### config.mk
export PLATFORM = asap7
export DESIGN_NAME = approx_err_accum
export DESIGN_NICKNAME = d
export VERILOG_FILES = /design/src/rtl/approx_err_accum.sv
export SDC_FILE = /design/constraint.sdc
export NUM_CORES = 1
export LEC_CHECK = 0
export BUFFER_PORTS_ARGS = -buffer_cell BUFx2_ASAP7_75t_R
export CAP_MARGIN = 20
export CELL_PAD_IN_SITES_DETAIL_PLACEMENT = 1
export CELL_PAD_IN_SITES_GLOBAL_PLACEMENT = 2
export CORE_MARGIN = 1
export CORE_UTILIZATION = 40
export CORNER = TC
export CTS_BUF_LIST = BUFx8_ASAP7_75t_R BUFx16f_ASAP7_75t_R
export CTS_CLUSTER_DIAMETER = 20
export DETAILED_ROUTE_END_ITERATION = 10
export GPL_TIMING_DRIVEN = 0
export PLACE_DENSITY = 0.79
export SLEW_MARGIN = 20
export SYNTH_ARGS = -nofsm -noshare
export SYNTH_HDL_FRONTEND = slang
export SYNTH_SLANG_ARGS = --single-unit
### constraint.sdc
# times in ps, capacitances in fF
create_clock -name clk -period 1255 [get_ports clk]
set_input_delay 125.5 -clock clk [delete_from_list [all_inputs] [get_ports clk]]
set_output_delay 125.5 -clock clk [all_outputs]
set_load 1 [all_outputs]
### src/rtl/approx_err_accum.sv
`default_nettype none
// ============================================================================
// Module      : approx_err_accum
// Description : On-chip error characterisation of an approximate multiplier.
//               Streams (approx, exact) product pairs and accumulates the
//               error count, the sum of |approx - exact|, and the maximum
//               |approx - exact| over a programmed number of samples.
// Revision    : 1.0 - initial release
// ============================================================================
module approx_err_accum #(
  parameter int P_W   = 64,
  parameter int CNT_W = 20
) (
  input  logic                 clk,
  input  logic                 rst,
  input  logic                 start,
  input  logic [CNT_W-1:0]     num_samples,
  input  logic                 in_valid,
  output logic                 in_ready,
  input  logic [P_W-1:0]       approx,
  input  logic [P_W-1:0]       exact,
  output logic                 busy,
  output logic                 done,
  output logic [CNT_W-1:0]     sample_cnt,
  output logic [CNT_W-1:0]     err_cnt,
  output logic [P_W+CNT_W-1:0] sum_ed,
  output logic [P_W-1:0]       max_ed
);

  localparam logic [CNT_W-1:0] c_cnt_zero = '0;
  localparam logic [CNT_W-1:0] c_cnt_one  = {{(CNT_W-1){1'b0}}, 1'b1};
  localparam logic [P_W-1:0]   c_p_zero   = '0;

  typedef enum logic [1:0] {
    S_IDLE  = 2'd0,
    S_RUN   = 2'd1,
    S_DRAIN = 2'd2,
    S_DONE  = 2'd3
  } state_t;

  state_t                 r_state;
  logic [CNT_W-1:0]       r_n_tgt;
  logic [CNT_W-1:0]       r_sample_cnt;
  logic                   r_in_ready;
  logic                   r_busy;
  logic                   r_done;

  logic                   r_s1_v;
  logic [P_W:0]           r_s1_diff;
  logic                   r_s2_v;
  logic [P_W-1:0]         r_s2_ed;
  logic                   r_s2_ne;

  logic [CNT_W-1:0]       r_err_cnt;
  logic [P_W+CNT_W-1:0]   r_sum_ed;
  logic [P_W-1:0]         r_max_ed;

  logic                   w_start_ok;
  logic                   w_xfer;
  logic [CNT_W-1:0]       w_cnt_inc;
  logic [P_W:0]           w_diff;
  logic [P_W-1:0]         w_ed;

  assign w_start_ok = start && ((r_state == S_IDLE) || (r_state == S_DONE));
  assign w_xfer     = in_valid && r_in_ready;
  assign w_cnt_inc  = r_sample_cnt + c_cnt_one;

  // One extra bit keeps the signed difference exact for every input pair.
  assign w_diff = {approx[P_W-1], approx} - {exact[P_W-1], exact};

  // Negation modulo 2^P_W gives |diff| directly, since |diff| < 2^P_W.
  assign w_ed = r_s1_diff[P_W] ? (c_p_zero - r_s1_diff[P_W-1:0])
                               : r_s1_diff[P_W-1:0];

  // Control FSM with registered handshake and status outputs.
  always_ff @(posedge clk or posedge rst) begin
    if (rst) begin
      r_state      <= S_IDLE;
      r_n_tgt      <= c_cnt_zero;
      r_sample_cnt <= c_cnt_zero;
      r_in_ready   <= 1'b0;
      r_busy       <= 1'b0;
      r_done       <= 1'b0;
    end else begin
      case (r_state)
        S_IDLE, S_DONE: begin
          if (start) begin
            r_n_tgt      <= num_samples;
            r_sample_cnt <= c_cnt_zero;
            if (num_samples == c_cnt_zero) begin
              r_state    <= S_DONE;
              r_in_ready <= 1'b0;
              r_busy     <= 1'b0;
              r_done     <= 1'b1;
            end else begin
              r_state    <= S_RUN;
              r_in_ready <= 1'b1;
              r_busy     <= 1'b1;
              r_done     <= 1'b0;
            end
          end
        end
        S_RUN: begin
          if (w_xfer) begin
            r_sample_cnt <= w_cnt_inc;
            if (w_cnt_inc == r_n_tgt) begin
              r_state    <= S_DRAIN;
              r_in_ready <= 1'b0;
            end
          end
        end
        S_DRAIN: begin
          if (!r_s1_v && !r_s2_v) begin
            r_state <= S_DONE;
            r_busy  <= 1'b0;
            r_done  <= 1'b1;
          end
        end
        default: begin
          r_state    <= S_IDLE;
          r_in_ready <= 1'b0;
          r_busy     <= 1'b0;
          r_done     <= 1'b0;
        end
      endcase
    end
  end

  // Two-stage difference / absolute-value pipeline.
  always_ff @(posedge clk or posedge rst) begin
    if (rst) begin
      r_s1_v    <= 1'b0;
      r_s1_diff <= '0;
      r_s2_v    <= 1'b0;
      r_s2_ed   <= '0;
      r_s2_ne   <= 1'b0;
    end else begin
      r_s1_v <= w_xfer;
      if (w_xfer) begin
        r_s1_diff <= w_diff;
      end
      r_s2_v <= r_s1_v;
      if (r_s1_v) begin
        r_s2_ed <= w_ed;
        r_s2_ne <= |r_s1_diff;
      end
    end
  end

  // Statistics; a fresh start only happens with the pipeline already empty.
  always_ff @(posedge clk or posedge rst) begin
    if (rst) begin
      r_err_cnt <= '0;
      r_sum_ed  <= '0;
      r_max_ed  <= '0;
    end else if (w_start_ok) begin
      r_err_cnt <= '0;
      r_sum_ed  <= '0;
      r_max_ed  <= '0;
    end else if (r_s2_v) begin
      r_err_cnt <= r_err_cnt + {{(CNT_W-1){1'b0}}, r_s2_ne};
      r_sum_ed  <= r_sum_ed + {{CNT_W{1'b0}}, r_s2_ed};
      if (r_s2_ed > r_max_ed) begin
        r_max_ed <= r_s2_ed;
      end
    end
  end

  assign in_ready   = r_in_ready;
  assign busy       = r_busy;
  assign done       = r_done;
  assign sample_cnt = r_sample_cnt;
  assign err_cnt    = r_err_cnt;
  assign sum_ed     = r_sum_ed;
  assign max_ed     = r_max_ed;

endmodule
`default_nettype wire

==> results of run 1 <==
-- power by group --
group | switching [mW] | total, mW | internal (mW)
Sequential | 0.153 | 0.645 | 0.492
Combinational | 0.951 | 1.88 | 0.923
Clock | 0.124 | 0.253 | 0.129
Total | 1.23 | 2.77 | 1.54
-- critical path: cells and delay by family (launching register included) --
kind	cells	cell delay (ps)
simple gates	1	53
compound gates	7	232
flops	1	72
buf+inv	1	34
fa+ha+maj	3	109
-- placed cells by master (no fill, tap or decap), types with 10 or more instances in the layout --
cell type    Yosys  final
BUFx2          190    531
INVx1          411    413
DFFASRHQNx1    345    345
TIEHIx1          1    345
AO21x1         290    290
AND2x2         272    272
NAND2x1        271    271
XNOR2x2        232    232
OA21x2         174    174
AND3x1         167    167
XOR2x2         144    144
OR3x1          130    130
OAI21x1        124    124
OA211x2        124    124
NOR2x1         120    120
MAJx2          104    104
OR2x2          102    102
AOI21x1         68     68
AND4x1          67     67
OR4x1           53     53
AO221x1         34     34
AO31x2          27     27
AO32x1          25     25
AOI22x1         22     22
BUFx16f          0     21
AO22x1          19     19
OR5x1           17     17
AOI211x1        15     15
OA22x2          14     14
OAI22x1         13     13
NOR3x1          12     12
AOI221x1        10     10
NAND3x1         10     10
-- cell families (layout without fill, tap and decap cells) --
kind of cell             after synthesis  count (layout)  synth area share, %
AO/OA/AOI/OAI                        977             977                 24.3
XOR/XNOR                             378             378                 13.1
adder cells (fa/ha/maj)              107             107                 3.08
buffers and inverters                609             996                 7.06
flip-flops                           345             345                 28.2
other                                  1             345              0.00945
AND/OR/NAND/NOR                     1232            1232                 24.2
-- per-stage QoR --
stage | power, mW | setup WS, ps | instances
floorplan | 2.18 | 171 | 3993
finish | 2.77 | 724 | 4693
detailed placement | 2.52 | 703 | 4655
CTS | 2.77 | 730 | 4693
global placement | 2.51 | -190 | 4647
global route | 2.88 | 714 | 4693
-- cells in the mapped netlist (all sizes together), types with 3 or more instances --
cell type    n
OR4         53
NOR3        12
OA211      124
NOR2       120
BUF        198
AO211        6
OA31         7
INV        411
OR5         17
AND2       272
AND5         9
AOI211      15
OA222        3
MAJ        104
XOR2       144
AO22        19
AND3       168
XNOR2      234
AOI22       22
NAND3       10
OA22        14
OAI22       13
AOI221      10
NAND2      271
AO32        25
OR3        130
AO31        27
AOI21       68
OA21       174
OR2        102
DFFASRHQN  345
AND4        68
FA           3
AO221       34
OAI21      124
AO21       290
-- cell type report --
class / count / area [um^2] / share of cell area, %
Buffer: 198 / 14.7 / 2.80
Clock buffer: 26 / 7.46 / 1.42
Tie cell: 345 / 15.1 / 2.88
Multi-Input combinational cell: 2694 / 300 / 57.2
Clock inverter: 12 / 1.12 / 0.214
Tap cell: 313 / 9.13 / 1.74
Timing Repair Buffer: 349 / 28.2 / 5.39
Sequential cell: 345 / 131 / 25.0
Inverter: 411 / 18.0 / 3.44
-- metal layers --
metal / vias up / global-route usage (%) / part of all wire, %
M1: 13500 / - / -
M2: 21000 / 30.5 / 44
M3: 1598 / 23.2 / 47
M4: 250 / 1.88 / 7.1
M5: 0 / 1.47 / 1.8
M6: 0 / 0 / 0
M7: - / 0 / 0
-- registers in the layout (all words and copies together) (netlist names) --
signal      count
sum_ed         84
r_state         2
r_s1_diff      65
busy            1
in_ready        1
err_cnt        20
sample_cnt     20
r_s2_ed        64
r_s1_v          1
r_n_tgt        20
r_s2_v          1
max_ed         64
done            1
r_s2_ne         1
-- worst min path at each step --
stage,startpoint,to,cells past startpoint
after floorplan,in_ready$_DFFE_PP0P_,in_ready$_DFFE_PP0P_,1
after global placement,in_ready$_DFFE_PP0P_,in_ready$_DFFE_PP0P_,1
after detailed placement,in_ready$_DFFE_PP0P_,in_ready$_DFFE_PP0P_,1
after CTS,rst,r_n_tgt[19]$_DFFE_PP0P_,2
after global routing,rst,r_n_tgt[19]$_DFFE_PP0P_,2
final,rst,r_n_tgt[19]$_DFFE_PP0P_,2
==> flow_summary_export.csv, run 1 <==
group,metric,value,unit
timing,fin_crit,531,ps
floorplanning,die_w,36.0,um
timing,hold_violations,0,
routing,m3_length,6210,um
clock_tree,root_buffer,"BUFx8",
timing,setup_violations,0,
synthesis,ys.flop_type,"DFFASRHQNx1",
finish,syn_to_final_growth,13.2,%
global_route,grt_pass1_wl,19100,um
synthesis,synth_cell_types,45,
floorplanning,start_util,40.4,%
clock_tree,cts_resized,0,
worst_setup_path,timing.reg2reg.setup_slack,724,ps
timing,skew,12.3,ps
worst_hold_path,min_path_type,"primary input to async pin",
timing,worst_pin_slew,110,ps
finish,diodes,0,
timing,period_share,42.3,%
power_and_ir_drop,ir_drop,1.53,mV
routing,wl_m4,931,um
worst_setup_path,r2r_start,"r_s2_ed[1]$_DFFE_PP0P_",
finish,final_area,524,um^2
global_route,grt_pass1_vias,32300,
clock_tree,cts_buffers,22,
worst_setup_path,crit_chain,"INVx1 -> FAx1 -> MAJx2 -> MAJx2 -> OA221x2 -> OA31x2 -> OA211x2 -> OA21x2 -> OA21x2 -> OA21x2 -> OR5x1 -> OAI21x1",
clock_tree,tritoncts,"built",
worst_setup_path,r2r.worst_path.cells,12,
synthesis,synth_cells,3649,
global_route,grt_use_total,11.7,%
worst_setup_path,crit_fanout,5,
global_route,overflow,0,
place,gp_congestion,0.577,
synthesis,yosys.area.top_type,"DFFASRHQNx1",
worst_setup_path,cp-endpoint,"sum_ed[80]$_DFFE_PP0P_",
routing,wl_m2,5760,um
worst_setup_path,r2r_end,"sum_ed[80]$_DFFE_PP0P_",
routing,wl_per_cell,2.80,um
worst_setup_path,path_common_cell,"OA21x2",
outcome,status,"finished clean",
worst_setup_path,end_kind,"flop",
floorplanning,core-area,1150,um^2
clock_tree,cts_num_sinks,345,
finish,post-route-util,45.7,%
clock_tree,clock_latency,98,ps
place,io_buffer_count,341,
worst_setup_path,worstPathArrival,602,ps
floorplanning,pin_count,343,
timing,fin_setup_tns,0,ps
timing,slew_viol_final,0,
timing,fin_hold_ws,37.3,ps
synthesis,syn_area,463,um^2
routing,drtPass1Iterations,4,
synthesis,async_reset_ff_share,100,%
finish,fill_cells,7867,
synthesis,yosysSeqAreaShare,28.2,%
clock_tree,clk_path_buf_depth,3,
synthesis,syn-mean-instance-area,0.127,um^2
synthesis,synthTopCellsByArea,"DFFASRHQNx1 (28%), XNOR2x2 (8.0%), AO21x1 (5.5%)",
floorplanning,die_area,1300,um^2
synthesis,yosysTopAreaCellShare,28.2,%
clock_tree,cts_setup_buffers,0,
clock_tree,cts.hold.buffers_added,0,
worst_setup_path,critPathLaunch,"r_s2_ed[1]$_DFFE_PP0P_",
routing,ant_nets,0,
place,dp.final_hpwl,11000,um
global_route,grt_max_degree,46,
routing,vias,36400,
worst_setup_path,max_stage_delay,72,ps
place,place_area,516,um^2
worst_setup_path,slowest_stage,"DFFASRHQNx1",
routing,drtIter0Drc,785,
clock_tree,clkTransAtPathRegs,18,ps
synthesis,synth_warnings,1,
floorplanning,row_count,125,
worst_setup_path,worstPathRequired,1326,ps
worst_setup_path,cp-start-kind,"flop",
routing,drcViolationCount,0,
timing,fmax,1880,MHz
power_and_ir_drop,powerDensity,5290,nW/um^2
finish,drive_above_1_share,41.1,%
run,cap_violations,0,
power_and_ir_drop,p_leak,382,nW
clock_tree,cts.htree.levels,1,
timing,rsz0062_at_grt,"false",
finish,nNetsFinal,4521,
worst_setup_path,crit_type,"flop to flop",
routing,drt-total-wl,13100,um
timing,relSlewSlack,65.5,%
synthesis,ys_ff_latch,345,
routing,vias_per_cell,7.76,
floorplanning,fp.dieH,36.0,um
Power figures use the tool's default switching activity.
==> run 2: changes to the inputs <==
Settings changed: ABC_AREA from default to 1, CORE_UTILIZATION 40 to 36, PLACE_DENSITY 0.79 to 0.76.
Clock period 1255 ps to 470 ps, I/O delays scaled along.
==> flow_summary_export.csv, run 2 <==
group,metric,value,unit
outcome,status,"finished clean",
worst_setup_path,worstPathArrival,527,ps
synthesis,syn-mean-instance-area,0.118,um^2
global_route,grt_pass1_vias,35000,
floorplanning,row_count,136,
worst_setup_path,crit_fanout,4,
floorplanning,pin_count,343,
finish,largest_register_ffs,84,
worst_hold_path,min_path_type,"primary input to flop",
power_and_ir_drop,swShare,49.0,%
worst_setup_path,end_kind,"flop",
worst_setup_path,timing.reg2reg.setup_slack,17,ps
worst_setup_path,path_common_cell,"INVx1",
timing,slew_viol_final,0,
clock_tree,root_buffer,"BUFx8",
worst_setup_path,cp-start-kind,"flop",
finish,final_area,554,um^2
timing,hold_violations,0,
timing,worst_pin_slew,206,ps
finish,drive_above_1_share,29.8,%
clock_tree,clock_latency,98,ps
floorplanning,die_w,38.8,um
power_and_ir_drop,ir_drop,5.21,mV
place,placed_cells,5178,
routing,wl_per_cell,2.71,um
timing,fin_ws,17.3,ps
power_and_ir_drop,seq_power_share,23.4,%
finish,syn_to_final_growth,13.3,%
global_route,grt_use_total,11.1,%
worst_setup_path,crit_chain,"INVx1 -> NAND2x1 -> AND2x2 -> NAND3x1 -> INVx1 -> OAI21x1 -> NOR2x1 -> INVx1 -> AOI21x1 -> OAI21x1 -> NAND2x1 -> XOR2x2 -> AO22x2",
worst_setup_path,r2r_end,"sum_ed[46]$_DFFE_PP0P_",
timing,setup_violations,0,
clock_tree,clkTransAtPathRegs,18,ps
floorplanning,die_area,1510,um^2
synthesis,yosysTopAreaCellShare,26.8,%
routing,vias,37000,
synthesis,ys.flop_type,"DFFASRHQNx1",
worst_setup_path,cp-endpoint,"sum_ed[46]$_DFFE_PP0P_",
finish,nNetsFinal,5079,
worst_setup_path,slowest_stage,"DFFASRHQNx1",
synthesis,syn_area,488,um^2
worst_setup_path,critPathLaunch,"r_s2_ed[3]$_DFFE_PP0P_",
place,dp.final_hpwl,12400,um
synthesis,synth_warnings,1,
floorplanning,core-area,1350,um^2
routing,drtPass1Iterations,4,
global_route,overflow,0,
synthesis,synth_cells,4148,
finish,fill_cells,9234,
clock_tree,cts.htree.levels,1,
global_route,grt_pass1_wl,20700,um
place,gp_congestion,0.609,
power_and_ir_drop,powerDensity,12400,nW/um^2
global_route,grt_max_degree,84,
synthesis,synth.most_common_cell,"INVx1",
routing,ant_nets,0,
timing,relSlewSlack,35.7,%
power_and_ir_drop,pwr-share-comb,66.5,%
finish,layout.cells.most_common,"INVx1",
routing,drtIter0Drc,536,
routing,drt-total-wl,14300,um
clock_tree,tritoncts,"built",
worst_setup_path,r2r_start,"r_s2_ed[3]$_DFFE_PP0P_",
timing,period_share,96.3,%
worst_setup_path,max_stage_delay,78,ps
power_and_ir_drop,p_switching,3.36,mW
clock_tree,cts_buffers,22,
finish,final_cell_mix,"INVx1 (677), BUFx2 (484), NOR2x1 (429)",
finish,fin_cells,5281,
power_and_ir_drop,p_leak,407,nW
power_and_ir_drop,internal_power,3.49,mW
synthesis,synth_cell_types,49,
place,place_area,540,um^2
floorplanning,start_util,36.2,%
timing,fin_hold_ws,6.83,ps
place,io_buffer_count,341,
finish,diodes,0,
timing,fin_crit,453,ps
timing,rsz0062_at_grt,"false",
synthesis,yosysSeqAreaShare,26.8,%
clock_tree,clk_path_buf_depth,3,
synthesis,synthTopCellsByArea,"DFFASRHQNx1 (27%), NOR2x1 (7.7%), AO21x1 (7.3%)",
timing,fmax,2210,MHz
synthesis,synthTopCellsByCount,"INVx1 (678), NOR2x1 (429), AO21x1 (409)",
worst_setup_path,worstPathRequired,545,ps
routing,drcViolationCount,0,
synthesis,async_reset_ff_share,100,%
synthesis,yosys.area.top_type,"DFFASRHQNx1",
floorplanning,fp.dieH,38.8,um
synthesis,ys_ff_latch,345,
routing,vias_per_cell,7.01,
clock_tree,cts_num_sinks,345,
timing,skew,11.3,ps
worst_setup_path,r2r.worst_path.cells,13,
run,cap_violations,0,
worst_setup_path,crit_type,"flop to flop",
power_and_ir_drop,clkPwrFrac,10.1,%
place,dp_slack,11.4,ps
run 2: cell count changes after synthesis, sizes merged, moves of 110 or more:
cell | previous run | this run
AO21 | 290 | 409
NAND2 | 271 | 434
XNOR2 | 234 | 87
NOR2 | 120 | 434
AOI21 | 68 | 285
OA211 | 124 | 0
AND2 | 272 | 389
OA21 | 174 | 64
INV | 411 | 719
run 2: area by class of cell:
class	count	area, um^2	share of cell area, %
Clock inverter	16	1.62	0.292
Inverter	719	32.3	5.83
Timing Repair Buffer	408	31.2	5.64
Clock buffer	24	7.12	1.29
Multi-Input combinational cell	2973	316	57.1
Tap cell	341	9.94	1.80
Tie cell	345	15.1	2.73
Sequential cell	345	131	23.6
Buffer	110	9.23	1.67
run 2: worst min-delay path by stage:
| stage | from | end | cells past startpoint |
|---|---|---|---|
| after detailed placement | err_cnt[8]$_DFFE_PP0P_ | err_cnt[8]$_DFFE_PP0P_ | 1 |
| after global routing | exact[62] | r_s1_diff[62]$_DFFE_PP0P_ | 4 |
| final | exact[62] | r_s1_diff[62]$_DFFE_PP0P_ | 4 |
| after global placement | err_cnt[8]$_DFFE_PP0P_ | err_cnt[8]$_DFFE_PP0P_ | 1 |
| after floorplan | num_samples[4] | r_n_tgt[4]$_DFFE_PP0P_ | 1 |
| after CTS | exact[62] | r_s1_diff[62]$_DFFE_PP0P_ | 4 |
run 2: cells by family after synthesis:
| family | Yosys count | share of synthesized area, % |
|---|---|---|
| buffers and inverters | 829 | 8.46 |
| and+or+nand+nor | 1559 | 30.4 |
| DFF | 345 | 26.8 |
| other | 1 | 0.00895 |
| AOI/OAI and AO/OA | 1102 | 24.2 |
| xor gates and xnor gates | 290 | 9.54 |
| adders and majority gates | 22 | 0.636 |
run 2: worst max-delay path, delay by kind of cell (launching register included):
| family | cells | cell delay (ps) |
|---|---|---|
| compound gates | 4 | 97 |
| xor+xnor | 1 | 37 |
| buf+inv | 3 | 83 |
| flops | 1 | 78 |
| simple gates | 5 | 131 |
run 2: what timing repair did:
item	4_1_cts	5_1_grt
gates resized for setup	0	1
hold buffers	60	0
setup endpoints to repair	0	57
setup buffers	0	3
hold endpoints to repair	85	0
run 2: stage by stage:
| stage | power, mW | TNS (ps) | utilization [%] |
|---|---|---|---|
| after floorplan | 5.32 | 0 | - |
| after global placement | 6.12 | -14324 | 39.9 |
| after detailed placement | 6.16 | 0 | 40.0 |
| after CTS | 6.88 | 0 | 41.0 |
| after global routing | 7.14 | 0 | 41.0 |
| final | 6.85 | 0 | 41.0 |
run 2: layer usage:
layer	share of wire (%)	routed length, um	vias up	global-route usage [%]
M7	0	0	-	0
M6	0	0	0	0
M5	2.3	329	0	1.71
M4	5.1	732	228	1.72
M3	51	7320	1276	24.3
M2	42	5950	21100	25.9
M1	-	-	14400	-
run 2: power groups by stage:
stage | clock [mW] | sequential [mW] | combinational, mW
2_1_floorplan | 0 | 1.52 | 3.79
3_3_place_gp | 0 | 1.62 | 4.51
3_5_place_dp | 0 | 1.62 | 4.54
4_1_cts | 0.702 | 1.60 | 4.57
5_1_grt | 0.727 | 1.63 | 4.78
6_report | 0.689 | 1.60 | 4.56
